==> src/rtl/uart_frame_bridge.sv <==
// Bridges UART byte streams and a frame-buffer BRAM port: LOAD packs rx bytes into
// pixels and writes them sequentially; DUMP reads pixels back and serialises them LSB byte first.
module uart_frame_bridge #(
  parameter int PIXEL_WIDTH  = 8,
  parameter int IMG_WIDTH    = 128,
  parameter int IMG_HEIGHT   = 128,
  parameter int READ_LATENCY = 2,
  parameter int ADDR_WIDTH   = $clog2(IMG_WIDTH * IMG_HEIGHT)
) (
  input  logic                   clk_in,
  input  logic                   rst_in,
  input  logic [7:0]             rx_data,
  input  logic                   rx_valid,
  output logic [7:0]             tx_data,
  output logic                   tx_valid,
  input  logic                   tx_ready,
  input  logic                   dump_start,
  input  logic                   clear,
  output logic [ADDR_WIDTH-1:0]  mem_addr,
  output logic [PIXEL_WIDTH-1:0] mem_wdata,
  output logic                   mem_we,
  input  logic [PIXEL_WIDTH-1:0] mem_rdata,
  output logic                   image_loaded,
  output logic                   busy,
  output logic                   dump_done,
  output logic                   rx_dropped
);

  localparam int BYTES = PIXEL_WIDTH / 8;
  localparam int NPIX  = IMG_WIDTH * IMG_HEIGHT;
  localparam int BW    = (BYTES > 1) ? $clog2(BYTES) : 1;
  localparam logic [BW-1:0]         LAST_BYTE = BW'(BYTES - 1);
  localparam logic [ADDR_WIDTH-1:0] LAST_PIX  = ADDR_WIDTH'(NPIX - 1);
  localparam logic [2:0]            RD_LAT    = 3'(READ_LATENCY);

  typedef enum logic [1:0] {S_LOAD, S_READY, S_FETCH, S_SEND} state_t;

  state_t                  state_q;
  logic [BW-1:0]           byte_idx_q;
  logic [ADDR_WIDTH-1:0]   pix_idx_q;
  logic [ADDR_WIDTH-1:0]   mem_addr_q;
  logic [PIXEL_WIDTH-1:0]  asm_q;
  logic [PIXEL_WIDTH-1:0]  assembled_d;
  logic [PIXEL_WIDTH-1:0]  shift_q;
  logic [PIXEL_WIDTH-1:0]  mem_wdata_q;
  logic [2:0]              lat_q;
  logic                    mem_we_q;
  logic                    image_loaded_q;
  logic                    busy_q;
  logic                    dump_done_q;
  logic                    rx_dropped_q;
  logic                    tx_valid_q;

  // Pixel as it will look once the current rx byte lands in its slot.
  always_comb begin
    assembled_d = asm_q;
    assembled_d[byte_idx_q*8 +: 8] = rx_data;
  end

  // tx handshake: a byte moves on any cycle with tx_valid & tx_ready; while tx_valid is
  // high and tx_ready low, tx_valid and tx_data hold. One idle cycle follows each transfer.
  always_ff @(posedge clk_in or posedge rst_in) begin
    if (rst_in) begin
      state_q        <= S_LOAD;
      byte_idx_q     <= '0;
      pix_idx_q      <= '0;
      mem_addr_q     <= '0;
      asm_q          <= '0;
      shift_q        <= '0;
      mem_wdata_q    <= '0;
      lat_q          <= '0;
      mem_we_q       <= 1'b0;
      image_loaded_q <= 1'b0;
      busy_q         <= 1'b0;
      dump_done_q    <= 1'b0;
      rx_dropped_q   <= 1'b0;
      tx_valid_q     <= 1'b0;
    end else begin
      mem_we_q    <= 1'b0;
      dump_done_q <= 1'b0;
      if (clear) begin
        state_q        <= S_LOAD;
        byte_idx_q     <= '0;
        pix_idx_q      <= '0;
        mem_addr_q     <= '0;
        asm_q          <= '0;
        image_loaded_q <= 1'b0;
        rx_dropped_q   <= 1'b0;
        tx_valid_q     <= 1'b0;
        busy_q         <= 1'b0;
      end else begin
        case (state_q)
          S_LOAD: begin
            if (rx_valid) begin
              if (byte_idx_q == LAST_BYTE) begin
                byte_idx_q  <= '0;
                asm_q       <= '0;
                mem_we_q    <= 1'b1;
                mem_wdata_q <= assembled_d;
                mem_addr_q  <= pix_idx_q;
                if (pix_idx_q == LAST_PIX) begin
                  image_loaded_q <= 1'b1;
                  state_q        <= S_READY;
                end else begin
                  pix_idx_q <= pix_idx_q + 1'b1;
                end
              end else begin
                asm_q      <= assembled_d;
                byte_idx_q <= byte_idx_q + 1'b1;
              end
            end
          end
          S_READY: begin
            if (rx_valid) rx_dropped_q <= 1'b1;
            if (dump_start) begin
              mem_addr_q <= '0;
              lat_q      <= '0;
              busy_q     <= 1'b1;
              state_q    <= S_FETCH;
            end
          end
          S_FETCH: begin
            if (rx_valid) rx_dropped_q <= 1'b1;
            // Read data is valid in the cycle after READ_LATENCY edges of a held address.
            if (lat_q == RD_LAT) begin
              shift_q    <= mem_rdata;
              tx_valid_q <= 1'b1;
              byte_idx_q <= '0;
              state_q    <= S_SEND;
            end else begin
              lat_q <= lat_q + 3'd1;
            end
          end
          S_SEND: begin
            if (rx_valid) rx_dropped_q <= 1'b1;
            if (tx_valid_q && tx_ready) begin
              shift_q    <= shift_q >> 8;
              tx_valid_q <= 1'b0;
              if (byte_idx_q == LAST_BYTE) begin
                byte_idx_q <= '0;
                if (mem_addr_q == LAST_PIX) begin
                  dump_done_q <= 1'b1;
                  busy_q      <= 1'b0;
                  state_q     <= S_READY;
                end else begin
                  mem_addr_q <= mem_addr_q + 1'b1;
                  lat_q      <= '0;
                  state_q    <= S_FETCH;
                end
              end else begin
                byte_idx_q <= byte_idx_q + 1'b1;
              end
            end else if (!tx_valid_q) begin
              tx_valid_q <= 1'b1;
            end
          end
          default: state_q <= S_LOAD;
        endcase
      end
    end
  end

  assign tx_data      = shift_q[7:0];
  assign tx_valid     = tx_valid_q;
  assign mem_addr     = mem_addr_q;
  assign mem_wdata    = mem_wdata_q;
  assign mem_we       = mem_we_q;
  assign image_loaded = image_loaded_q;
  assign busy         = busy_q;
  assign dump_done    = dump_done_q;
  assign rx_dropped   = rx_dropped_q;

endmodule

==> config.mk <==
export PLATFORM = asap7
export DESIGN_NAME = uart_frame_bridge
export DESIGN_NICKNAME = d
export VERILOG_FILES = /design/src/rtl/uart_frame_bridge.sv
export SDC_FILE = /design/constraint.sdc
export NUM_CORES = 1
export LEC_CHECK = 0
export ABC_AREA = 1
export BUFFER_PORTS_ARGS = -buffer_cell BUFx3_ASAP7_75t_R
export CORE_ASPECT_RATIO = 0.9
export CORE_UTILIZATION = 48
export CORNER = TC
export CTS_BUF_LIST = BUFx4_ASAP7_75t_R BUFx8_ASAP7_75t_R
export CTS_CLUSTER_DIAMETER = 25
export DETAILED_ROUTE_END_ITERATION = 8
export GPL_ROUTABILITY_DRIVEN = 0
export PLACE_DENSITY = 0.68
export SYNTH_ARGS = -nofsm -noshare
export SYNTH_HDL_FRONTEND = slang
export SYNTH_SLANG_ARGS = --single-unit
==> constraint.sdc <==
# times in ps, capacitances in fF
create_clock -name clk_in -period 370 [get_ports clk_in]
set_input_delay 74 -clock clk_in [delete_from_list [all_inputs] [get_ports clk_in]]
set_output_delay 74 -clock clk_in [all_outputs]
set_load 0.5 [all_outputs]
==> results by group, run 1 <==
Power and ir drop
  • Power per cell area: 9380 nW/µm²
  • Combinational Power Share: 0.488
  • Pleak: 47.9 nW
  • Switch share: 0.434
  • Seq pwr share: 0.350
  • Psw: between 0.2 and 0.3 mW
  • Part of the power in the clock network: 0.162
  • Int Pwr: 0.342 mW
  • Total power: 0.605 mW
  • Peak VDD IR: 5.77 mV

Min path
  • WHS Path Cells: 3
  • Tightest Hold Check Type: input pin to flop

Outcome
  • Status: finished clean

Route
  • Drt total wl: 1090 µm
  • Vias per cell: 6.45
  • Drt first pass iters: 4
  • Iter 0 DRT Violations: 76
  • Via count: 3968
  • Drc violations: 0
  • DRT antenna net count: 0
  • Drt wl/cell: roughly 1.8 µm

Placed design
  • Hpwl dp: 841 µm
  • Inst Count DP: 607
  • Dpl ws: 48.5 ps
  • Port bufs: 57

Setup path
  • Crit-path max cell delay: 76 ps
  • Top cell by count, worst path: NAND2x1
  • Crit-path max FO: 14
  • Reg2reg path depth: 8
  • Req. time, crit path: between 400 and 500 ps
  • CP Cell Sequence: NOR2x1 -> NAND2x2 -> NOR2x2 -> NAND2x1 -> NAND2x1 -> AO21x1 -> BUFx3 -> OAI21x1
  • Slowest cell on the critical path: DFFASRHQNx1
  • Crit path arrival time: about 370 ps
  • Path type of the worst setup path: flop to flop
  • Startpoint types: flop
  • Worst Setup End Kind: flop

Clock network
  • Cts bufs inserted: 5
  • H-Tree Depth: 2
  • Number of gates resized after cts: 0
  • Clk pin slew, worst setup/hold paths: 32 ps
  • Root buffer cell: BUFx4
  • CTS Hold Buffers Added: 0
  • Post-CTS setup buffer count: 0
  • Clock sink count: 55
  • Clock buffer depth: 2
  • Clock Latency Late Sink: 62 ps
  • TritonCTS clock tree: built

Finish
  • Fillers: 637
  • Synthesis-to-finish area growth: 17.4%
  • Final non-filler cell total: 615
  • Share of cells above drive strength 1: 0.196
  • # diodes: 0
  • Final net count: roughly 560

STA
  • Hold Violations, Final: 0
  • Period utilization: 0.884
  • Max-slew violation count: 0
  • RSZ-0062 raised after global routing: no
  • TNS Setup: 0 ps
  • Slew Limit Headroom: 0.247
  • F_max: 3060 MHz
  • Clk_skew: 5.42 ps
  • Hold WS: between 20 and 30 ps
  • Fin crit period: 327 ps
  • Final Setup Violations: 0
  • Worst slew pin tran: 241 ps
  • PnR worst setup slack: 43.1 ps

Global route
  • Overflow after GRT: 0
  • Largest net degree at the start of global routing: 56
  • First-pass GRT wire length: about 1800 µm
  • Global Route Usage Sum: 0.0839
  • Vias in the first global route: slightly below 4000

Floorplanning
  • Die area: around 160 µm²
  • Core footprint: about 110 µm²
  • Row count: 37
  • DIE HEIGHT: 12.2 µm
  • Initial Utilization: 0.490
  • IO Pins: slightly below 60
  • Die X: 13.3 µm

Logic synthesis
  • Async set-reset flop share out of synthesis: 1.00
  • Post-synth cell types: 32
  • Post-synthesis instance total: 430
  • Avg Inst Size Synth: approximately 0.13 µm²
  • Synth Register Bits: 55
  • Mapped Area: 55.0 µm²
  • Sequential share of the synthesized area: 0.379
  • Top FF cell, synth: DFFASRHQNx1
  • Yosys warning total: 1

Run
  • Number of max-cap violations: 0
cell usage in the layout (no fill, tap or decap), drive strengths merged, types with 13 or more instances in the layout:
cell type,n
AO21,21
OAI21,68
TIEHI,55
AND3,15
AND2,13
DFFASRHQN,55
NOR2,51
BUF,72
INV,77
NAND2,62
Yosys cell counts (2+ instances only):
library cell  count  area, µm²
NAND2x2           2      0.292
AO21x1           21       1.84
OR3x1             8      0.700
NOR2x1           46       4.02
AND2x2           13       1.14
NAND2x1          60       5.25
AOI21x1          11       1.28
OA21x2            2      0.204
NOR2x2            5      0.729
OR4x1             2      0.204
AO22x1            8       1.05
OAI21x1          68       7.93
BUFx6f            3      0.437
AND3x1           14       1.22
INVx1            73       3.19
AO32x1            3      0.350
BUFx2            11      0.802
OAI22x1           2      0.292
DFFASRHQNx1      55       20.8
NAND3x1           8       1.28
XOR2x2            4      0.642
registers in the layout, summed over array words and instances (netlist names):
name	flops
busy	1
dump_done	1
image_loaded	1
lat_q	3
mem_addr	14
mem_wdata	8
mem_we	1
pix_idx_q	14
rx_dropped	1
state_q	2
tx_data	8
tx_valid	1
routing by layer:
metal | routed length [µm] | share of wire | vias up | GRT usage
M4 | 80 | 0.074 | 55 | 0.0198
M5 | 44 | 0.041 | 0 | 0.0247
M2 | 429 | 0.40 | 2173 | 0.196
M7 | 0 | 0 | - | 0
M3 | 530 | 0.49 | 209 | 0.170
M6 | 0 | 0 | 0 | 0
M1 | - | - | 1531 | -
final timing paths:
path                                          start                  endpoint  slack, ps
setup / recovery            mem_addr[3]$_DFFE_PP0P_  mem_addr[13]$_DFFE_PP0P_         43
hold / removal                             rx_valid    rx_dropped$_DFFE_PP0P_         28
setup reg to reg            mem_addr[3]$_DFFE_PP0P_  mem_addr[13]$_DFFE_PP0P_         43
hold reg to reg            pix_idx_q[9]$_DFFE_PP0P_  pix_idx_q[9]$_DFFE_PP0P_         59
max in group asynchronous                    rst_in          mem_we$_DFF_PP0_        262
min in group asynchronous                    rst_in  mem_wdata[0]$_DFFE_PP0P_         64
through the flow:
stage	utilization	instance area [µm²]
after floorplan	-	57.3
after global placement	0.567	63.6
after detailed placement	0.567	63.6
after CTS	0.575	64.5
after global routing	0.575	64.5
final	0.575	64.5
worst max-delay path, delay by kind of cell, from the launching register on:
kind                   cells  cell delay (ps)
and+or+nand+nor            5              143
buffers and inverters      1               36
AOI/OAI and AO/OA          2               47
DFF                        1               76
kinds of logic (layout without fill, tap and decap cells):
kind of cell	Yosys count	in the layout	synth area share
compound gates	116	116	0.238
xor+xnor	5	5	0.0146
buf+inv	92	149	0.0918
flops	55	55	0.379
other cells	1	55	0.000796
simple gates	161	161	0.275
power by group through the flow:
stage,sequential [mW],clock (mW),combinational [mW]
2_1_floorplan,0.204,0,0.248
3_3_place_gp,0.216,0,0.293
3_5_place_dp,0.217,0,0.296
4_1_cts,0.212,0.0990,0.297
5_1_grt,0.215,0.104,0.312
6_report,0.212,0.0977,0.295
cell type report:
class                   count  area (µm²)  area share
clock buffers               7       0.787      0.0122
clock inverters             1       0.102     0.00158
inverters                  76        3.44      0.0533
multi-input cells         282        29.0       0.450
flip-flops and latches     55        20.8       0.323
well taps                  74        2.16      0.0334
tie cells                  55        2.41      0.0373
repair buffers             65        5.74      0.0890
(Power assumes the default switching activity.)
==> inputs of run 2 (changes only) <==
--- a/config.mk
+++ b/config.mk
@@ -7,14 +7,16 @@
 export LEC_CHECK = 0
 export ABC_AREA = 1
 export BUFFER_PORTS_ARGS = -buffer_cell BUFx3_ASAP7_75t_R
+export CELL_PAD_IN_SITES_DETAIL_PLACEMENT = 1
+export CELL_PAD_IN_SITES_GLOBAL_PLACEMENT = 1
 export CORE_ASPECT_RATIO = 0.9
-export CORE_UTILIZATION = 48
+export CORE_UTILIZATION = 47
 export CORNER = TC
 export CTS_BUF_LIST = BUFx4_ASAP7_75t_R BUFx8_ASAP7_75t_R
 export CTS_CLUSTER_DIAMETER = 25
 export DETAILED_ROUTE_END_ITERATION = 8
 export GPL_ROUTABILITY_DRIVEN = 0
-export PLACE_DENSITY = 0.68
+export PLACE_DENSITY = 0.81
 export SYNTH_ARGS = -nofsm -noshare
 export SYNTH_HDL_FRONTEND = slang
 export SYNTH_SLANG_ARGS = --single-unit
==> results by group, run 2 (same netlist as run 1, synthesis figures left out) <==
Outcome
  • Status: finished clean

Setup path
  • Crit path arrival time: 364 ps (-4 ps)
  • CP Launch Point: state_q[0]$_DFFE_PP0P_
  • Crit path max-delay family: flip-flops
  • Slowest cell on the critical path: DFFASRHQNx1
  • Path type of the worst setup path: flop to flop
  • Worst Setup End Kind: flop
  • Buf+Inv Stages, Crit Path: 2 (+1)
  • CP Cell Sequence: INVx5 -> NAND2x1 -> NOR2x1 -> OAI21x1 -> NAND2x2 -> AO21x1 -> BUFx3 -> OAI21x1
  • Startpoint types: flop
  • Reg-to-reg slack, setup: 49 ps (+6 ps)
  • Reg2reg path depth: 8 (unchanged)
  • Req. time, crit path: 413 ps (+2 ps)
  • Crit path capture: mem_addr[10]$_DFFE_PP0P_
  • Beginning of the worst register-to-register path: state_q[0]$_DFFE_PP0P_
  • Top cell by count, worst path: OAI21x1
  • R2r endpoint: mem_addr[10]$_DFFE_PP0P_
  • Stages on worst setup path: 8 (unchanged)
  • Crit-path max cell delay: 92 ps (+15 ps)
  • Crit-path max FO: 14 (unchanged)

Clock network
  • Number of gates resized after cts: 0 (unchanged)
  • Clk pin slew, worst setup/hold paths: 31 ps (-2 ps)
  • H-Tree Depth: 2 (unchanged)
  • TritonCTS clock tree: built
  • Cts bufs inserted: 5 (unchanged)
  • Clock buffer depth: 2 (unchanged)
  • CTS Hold Buffers Added: 0 (unchanged)
  • Clock Latency Late Sink: 62 ps (about the same)
  • Post-CTS setup buffer count: 0 (unchanged)
  • Clock sink count: 55 (unchanged)
  • Root buffer cell: BUFx4

Finish
  • Synthesis-to-finish area growth: 17.1%
  • Fillers: 880 (+38%)
  • Commonest non-fill, non-tap cell in the layout: INVx1
  • Share of cells above drive strength 1: 0.196 (unchanged)
  • Final net count: 563 (+0.18%)
  • Most frequent cells in the layout: INVx1, OAI21x1, BUFx3, NAND2x1
  • Fin util: 0.568 (-0.00663)
  • # diodes: 0 (unchanged)

Power and ir drop
  • Power per cell area: 9220 nW/µm² (-1.6%)
  • Pleak: 47.7 nW (-0.43%)
  • Peak VDD IR: 3.27 mV (-43%)

Run
  • Number of max-cap violations: 0 (unchanged)

Route
  • Drt wl/cell: 1.92 µm (+8.8%)
  • M4 Routed Length: 80 µm (unchanged)
  • Drc violations: 0 (unchanged)
  • Iter 0 DRT Violations: 81 (+6.6%)
  • Vias per cell: 6.51 (+0.83%)
  • DRT antenna net count: 0 (unchanged)
  • M3 WL: 584 µm (+10%)
  • M2 wire length: 460 µm (+7.2%)
  • Drt first pass iters: 4 (unchanged)
  • Via count: 4001 (+0.83%)
  • Drt total wl: 1180 µm (+8.8%)

STA
  • F_max: 3120 MHz (+1.9%)
  • Max-slew violation count: 0 (unchanged)
  • Final Setup Violations: 0 (unchanged)
  • Hold Violations, Final: 0 (unchanged)
  • Slew Limit Headroom: 0.239 (-0.00760)
  • RSZ-0062 raised after global routing: no
  • Fin crit period: 321 ps (-6.00 ps)
  • Period utilization: 0.867 (-0.0162)
  • Worst slew pin tran: 243 ps (+2.43 ps)
  • Clk_skew: 4.46 ps (-0.958 ps)
  • TNS Setup: 0 ps (unchanged)

Floorplanning
  • Row count: 37 (unchanged)
  • Core footprint: 113 µm² (+0.96%)
  • Die area: 164 µm² (+1.8%)
  • Die X: 13.4 µm (+0.90%)
  • DIE HEIGHT: 12.3 µm (+0.89%)
  • IO Pins: 58 (unchanged)
  • Initial Utilization: 0.485 (-0.00467)

Global route
  • Vias in the first global route: 3955 (+2.3%)
  • Global Route Usage Sum: 0.0938 (+0.00990)
  • Largest net degree at the start of global routing: 56 (unchanged)
  • Overflow after GRT: 0 (unchanged)
  • First-pass GRT wire length: 1950 µm (+9.2%)

Min path
  • Tightest Hold Check Type: input pin to flop

Placed design
  • Port bufs: 57 (unchanged)
  • Hpwl dp: 932 µm (+11%)
-- run 2: cell type report --
class                   instances  area [µm²]  share of cell area
repair buffers                 66        5.83              0.0906
clock inverters                 2       0.160             0.00249
well taps                      74        2.16              0.0335
inverters                      76        3.44              0.0534
clock buffers                   5       0.510             0.00793
flip-flops and latches         55        20.8               0.324
multi-input cells             282        29.0               0.451
tie cells                      55        2.41              0.0374
-- run 2: power by group --
group | switching [mW] | internal [mW] | leakage (nW)
clock | 0.0576 | 0.0273 | 0.776
combinational | 0.177 | 0.120 | 38.7
sequential | 0.0300 | 0.182 | 8.31
total | 0.264 | 0.329 | 47.7
-- run 2: through the flow --
stage          worst slack (ps)  hold slack [ps]  cells  instance area (µm²)  total power [mW]
6_report                   49.1             26.9    615                 64.4             0.594
5_1_grt                    36.7             22.2    615                 64.4             0.624
4_1_cts                    48.4             24.8    615                 64.4             0.599
3_5_place_dp               48.7             62.7    608                 63.7             0.515
3_3_place_gp               53.1             60.6    608                 63.7             0.510
2_1_floorplan              68.6             58.9    484                 57.3             0.453
-- run 2: how the worst min path moves through the flow --
stage | cells past startpoint | from | endpoint | slack, ps
finish | 2 | mem_rdata[6] | tx_data[6]$_DFFE_PP0P_ | 27
global route | 2 | mem_rdata[6] | tx_data[6]$_DFFE_PP0P_ | 22
CTS | 2 | mem_rdata[6] | tx_data[6]$_DFFE_PP0P_ | 25
detailed placement | 1 | pix_idx_q[12]$_DFFE_PP0P_ | pix_idx_q[12]$_DFFE_PP0P_ | 63
global placement | 1 | pix_idx_q[9]$_DFFE_PP0P_ | pix_idx_q[9]$_DFFE_PP0P_ | 61
floorplan | 1 | pix_idx_q[12]$_DFFE_PP0P_ | pix_idx_q[12]$_DFFE_PP0P_ | 59
-- run 2: per-layer routing --
layer | vias to the layer above | part of all wire | GRT usage
M7 | - | 0 | 0
M4 | 48 | 0.068 | 0.0249
M5 | 0 | 0.046 | 0.0312
M1 | 1532 | - | -
M3 | 195 | 0.49 | 0.190
M6 | 0 | 0 | 0
M2 | 2226 | 0.39 | 0.213
==> inputs of run 3 (changes only) <==
--- a/config.mk
+++ b/config.mk
@@ -5,7 +5,6 @@
 export SDC_FILE = /design/constraint.sdc
 export NUM_CORES = 1
 export LEC_CHECK = 0
-export ABC_AREA = 1
 export BUFFER_PORTS_ARGS = -buffer_cell BUFx3_ASAP7_75t_R
 export CELL_PAD_IN_SITES_DETAIL_PLACEMENT = 1
 export CELL_PAD_IN_SITES_GLOBAL_PLACEMENT = 1
@@ -16,7 +15,7 @@
 export CTS_CLUSTER_DIAMETER = 25
 export DETAILED_ROUTE_END_ITERATION = 8
 export GPL_ROUTABILITY_DRIVEN = 0
-export PLACE_DENSITY = 0.81
+export PLACE_DENSITY = 0.82
 export SYNTH_ARGS = -nofsm -noshare
 export SYNTH_HDL_FRONTEND = slang
 export SYNTH_SLANG_ARGS = --single-unit
==> results by group, run 3 <==
Floorplanning
  • IO Pins: 58 (unchanged)
  • Initial Utilization: 0.487 (+0.00206)
  • DIE HEIGHT: 11.2 µm (-8.8%)
  • Row count: 33 (-11%)
  • Die area: 137 µm² (-17%)
  • Die X: 12.2 µm (-8.9%)
  • Core footprint: 90.5 µm² (-20%)

Route
  • Drt first pass iters: 3 (-1)
  • Vias per cell: 6.85 (+5.3%)
  • Drc violations: 0 (unchanged)
  • Drt wl/cell: 2.04 µm (+6.2%)
  • DRT antenna net count: 0 (unchanged)
  • Iter 0 DRT Violations: 112 (+38%)
  • Drt total wl: 996 µm (-16%)
  • Via count: 3349 (-16%)

Finish
  • Commonest non-fill, non-tap cell in the layout: BUFx3
  • Finished Cell Area: 53.8 µm² (-16%)
  • # diodes: 0 (unchanged)
  • Share of cells above drive strength 1: 0.307 (+0.111)
  • Most frequent cells in the layout: BUFx3, INVx1, DFFASRHQNx1, TIEHIx1, OR3x1
  • Synthesis-to-finish area growth: 22.2%
  • Fillers: 683 (-22%)
  • Final net count: 445 (-21%)

Clock network
  • Post-CTS setup buffer count: 0 (unchanged)
  • H-Tree Depth: 2 (unchanged)
  • Clock sink count: 55 (unchanged)
  • Number of gates resized after cts: 0 (unchanged)
  • CTS Hold Buffers Added: 0 (unchanged)
  • TritonCTS clock tree: built
  • Cts bufs inserted: 5 (unchanged)
  • Clk pin slew, worst setup/hold paths: 29 ps (about the same)
  • Root buffer cell: BUFx4
  • Clock buffer depth: 2 (unchanged)
  • Clock Latency Late Sink: 59 ps (-3 ps)

Setup path
  • CP Launch Point: mem_addr[0]$_DFFE_PP0P_
  • Crit-path max FO: 15 (+1)
  • Crit path capture: mem_addr[12]$_DFFE_PP0P_
  • Startpoint types: flop
  • Reg-to-reg slack, setup: 14 ps (-35 ps)
  • Path type of the worst setup path: flop to flop
  • R2r endpoint: mem_addr[12]$_DFFE_PP0P_
  • Crit path arrival time: 412 ps (+49 ps)
  • Crit-path max cell delay: 78 ps (-14 ps)
  • Reg2reg path depth: 6 (-2)
  • CP Cell Sequence: OR5x1 -> OR3x1 -> OR4x1 -> NAND3x2 -> NOR2x2 -> AO22x1
  • Worst Setup End Kind: flop
  • Req. time, crit path: 426 ps (+14 ps)
  • Beginning of the worst register-to-register path: mem_addr[0]$_DFFE_PP0P_
  • Slowest cell on the critical path: DFFASRHQNx1

STA
  • Clk_skew: 4.02 ps (-0.438 ps)
  • Max-slew violation count: 0 (unchanged)
  • Fin crit period: 356 ps (+35.1 ps)
  • Period utilization: 0.962 (+0.0948)
  • F_max: 2810 MHz (-9.9%)
  • Slew Limit Headroom: 0.256 (+0.0165)
  • TNS Setup: 0 ps (unchanged)
  • RSZ-0062 raised after global routing: no
  • Hold Violations, Final: 0 (unchanged)
  • Worst slew pin tran: 238 ps (-5.30 ps)
  • PnR worst setup slack: 14.0 ps (-35.1 ps)
  • Final Setup Violations: 0 (unchanged)

Logic synthesis
  • Avg Inst Size Synth: 0.143 µm² (+12%)
  • Post-synth top cells: INVx1, DFFASRHQNx1, OR3x1
  • Synth area leader: DFFASRHQNx1
  • Sequential share of the synthesized area: 0.473 (+0.0937)
  • Most frequent cell after synthesis: INVx1
  • Top area cells in the synthesized netlist: DFFASRHQNx1, INVx1, AO22x1
  • Top FF cell, synth: DFFASRHQNx1
  • Mapped Area: 44.1 µm² (-20%)
  • Post-synthesis instance total: 309 (-28%)
  • Async set-reset flop share out of synthesis: 1.00 (unchanged)
  • Yosys warning total: 1 (unchanged)
  • Post-synth top area share: 0.473 (+0.0937)
  • Synth Register Bits: 55 (unchanged)
  • Post-synth cell types: 32 (unchanged)

Placed design
  • Dpl ws: 20.4 ps (-28.3 ps)
  • Port bufs: 57 (unchanged)
  • Placed inst area: 53.1 µm² (-17%)
  • Hpwl dp: 755 µm (-19%)

Global route
  • Largest net degree at the start of global routing: 56 (unchanged)
  • First-pass GRT wire length: 1570 µm (-19%)
  • Overflow after GRT: 0 (unchanged)
  • Vias in the first global route: 3221 (-19%)
  • Global Route Usage Sum: 0.0889 (-0.00494)

Power and ir drop
  • Peak VDD IR: 3.36 mV (+2.6%)
  • Pleak: 39.5 nW (-17%)
  • Power per cell area: 9890 nW/µm² (+7.2%)

Min path
  • Tightest Hold Check Type: input pin to flop

Outcome
  • Status: finished clean

Run
  • Number of max-cap violations: 0 (unchanged)
-- run 3: cell types whose count changed after synthesis, sizes merged, moves of 5 or more --
cell / before / now
AND3: 15 / 10
AO22: 8 / 24
AO32: 3 / 13
AOI21: 11 / 3
INV: 76 / 63
NAND2: 62 / 12
NAND3: 8 / 1
NOR2: 51 / 9
OA21: 2 / 13
OA211: 0 / 5
OAI21: 68 / 6
OR3: 8 / 20
XNOR2: 1 / 7
-- run 3: layout make-up --
type	instances	area [µm²]	area share
Clock buffer	6	0.685	0.0127
Clock inverter	1	0.0583	0.00108
Inverter	63	2.77	0.0514
Multi-Input combinational cell	177	19.4	0.360
Sequential cell	55	20.8	0.387
Tap cell	66	1.92	0.0357
Tie cell	55	2.41	0.0447
Timing Repair Buffer	66	5.77	0.107
-- run 3: worst min-delay path by stage --
stage | start | end | slack [ps] | cells after the start
global placement | image_loaded$_DFFE_PP0P_ | image_loaded$_DFFE_PP0P_ | 59 | 1
detailed placement | image_loaded$_DFFE_PP0P_ | image_loaded$_DFFE_PP0P_ | 59 | 1
global route | mem_rdata[6] | tx_data[6]$_DFFE_PP0P_ | 26 | 2
floorplan | image_loaded$_DFFE_PP0P_ | image_loaded$_DFFE_PP0P_ | 56 | 1
finish | mem_rdata[6] | tx_data[6]$_DFFE_PP0P_ | 28 | 2
CTS | mem_rdata[6] | tx_data[6]$_DFFE_PP0P_ | 27 | 2
-- run 3: per-layer routing --
layer / track usage / wire length, µm / vias to the layer above
M1: - / - / 1227
M2: 0.199 / 363 / 1903
M3: 0.188 / 520 / 176
M4: 0.0198 / 72 / 43
M5: 0.0252 / 39 / 0
M6: 0 / 0 / 0
M7: 0 / 0 / -
-- run 3: worst max-delay path, delay by kind of cell (launching register included) --
kind | cells | cell delay (ps)
AOI/OAI and AO/OA | 1 | 40
DFF | 1 | 78
and+or+nand+nor | 5 | 231
-- run 3: cell families (layout without fill, tap and decap cells) --
kind of cell / Yosys count / in the layout / synth area share
AO/OA/AOI/OAI: 89 / 89 / 0.239
XOR/XNOR: 8 / 8 / 0.0291
buffers and inverters: 76 / 136 / 0.0863
flip-flops: 55 / 55 / 0.473
other: 1 / 55 / 0.000992
AND/OR/NAND/NOR: 80 / 80 / 0.172
-- run 3: stage by stage --
stage | total power [mW] | instances | hold WS, ps | util
6_report | 0.532 | 489 | 27.7 | 0.595
2_1_floorplan | 0.378 | 363 | 56.4 | -
3_3_place_gp | 0.444 | 482 | 58.8 | 0.587
3_5_place_dp | 0.449 | 482 | 59.0 | 0.587
5_1_grt | 0.552 | 489 | 25.7 | 0.595
4_1_cts | 0.534 | 489 | 27.1 | 0.595
-- run 3: report_power, final --
part           switching [mW]  total [mW]  internal (mW)
combinational           0.116       0.238          0.121
clock                  0.0538      0.0884         0.0345
sequential             0.0230       0.206          0.183
total                   0.193       0.532          0.339
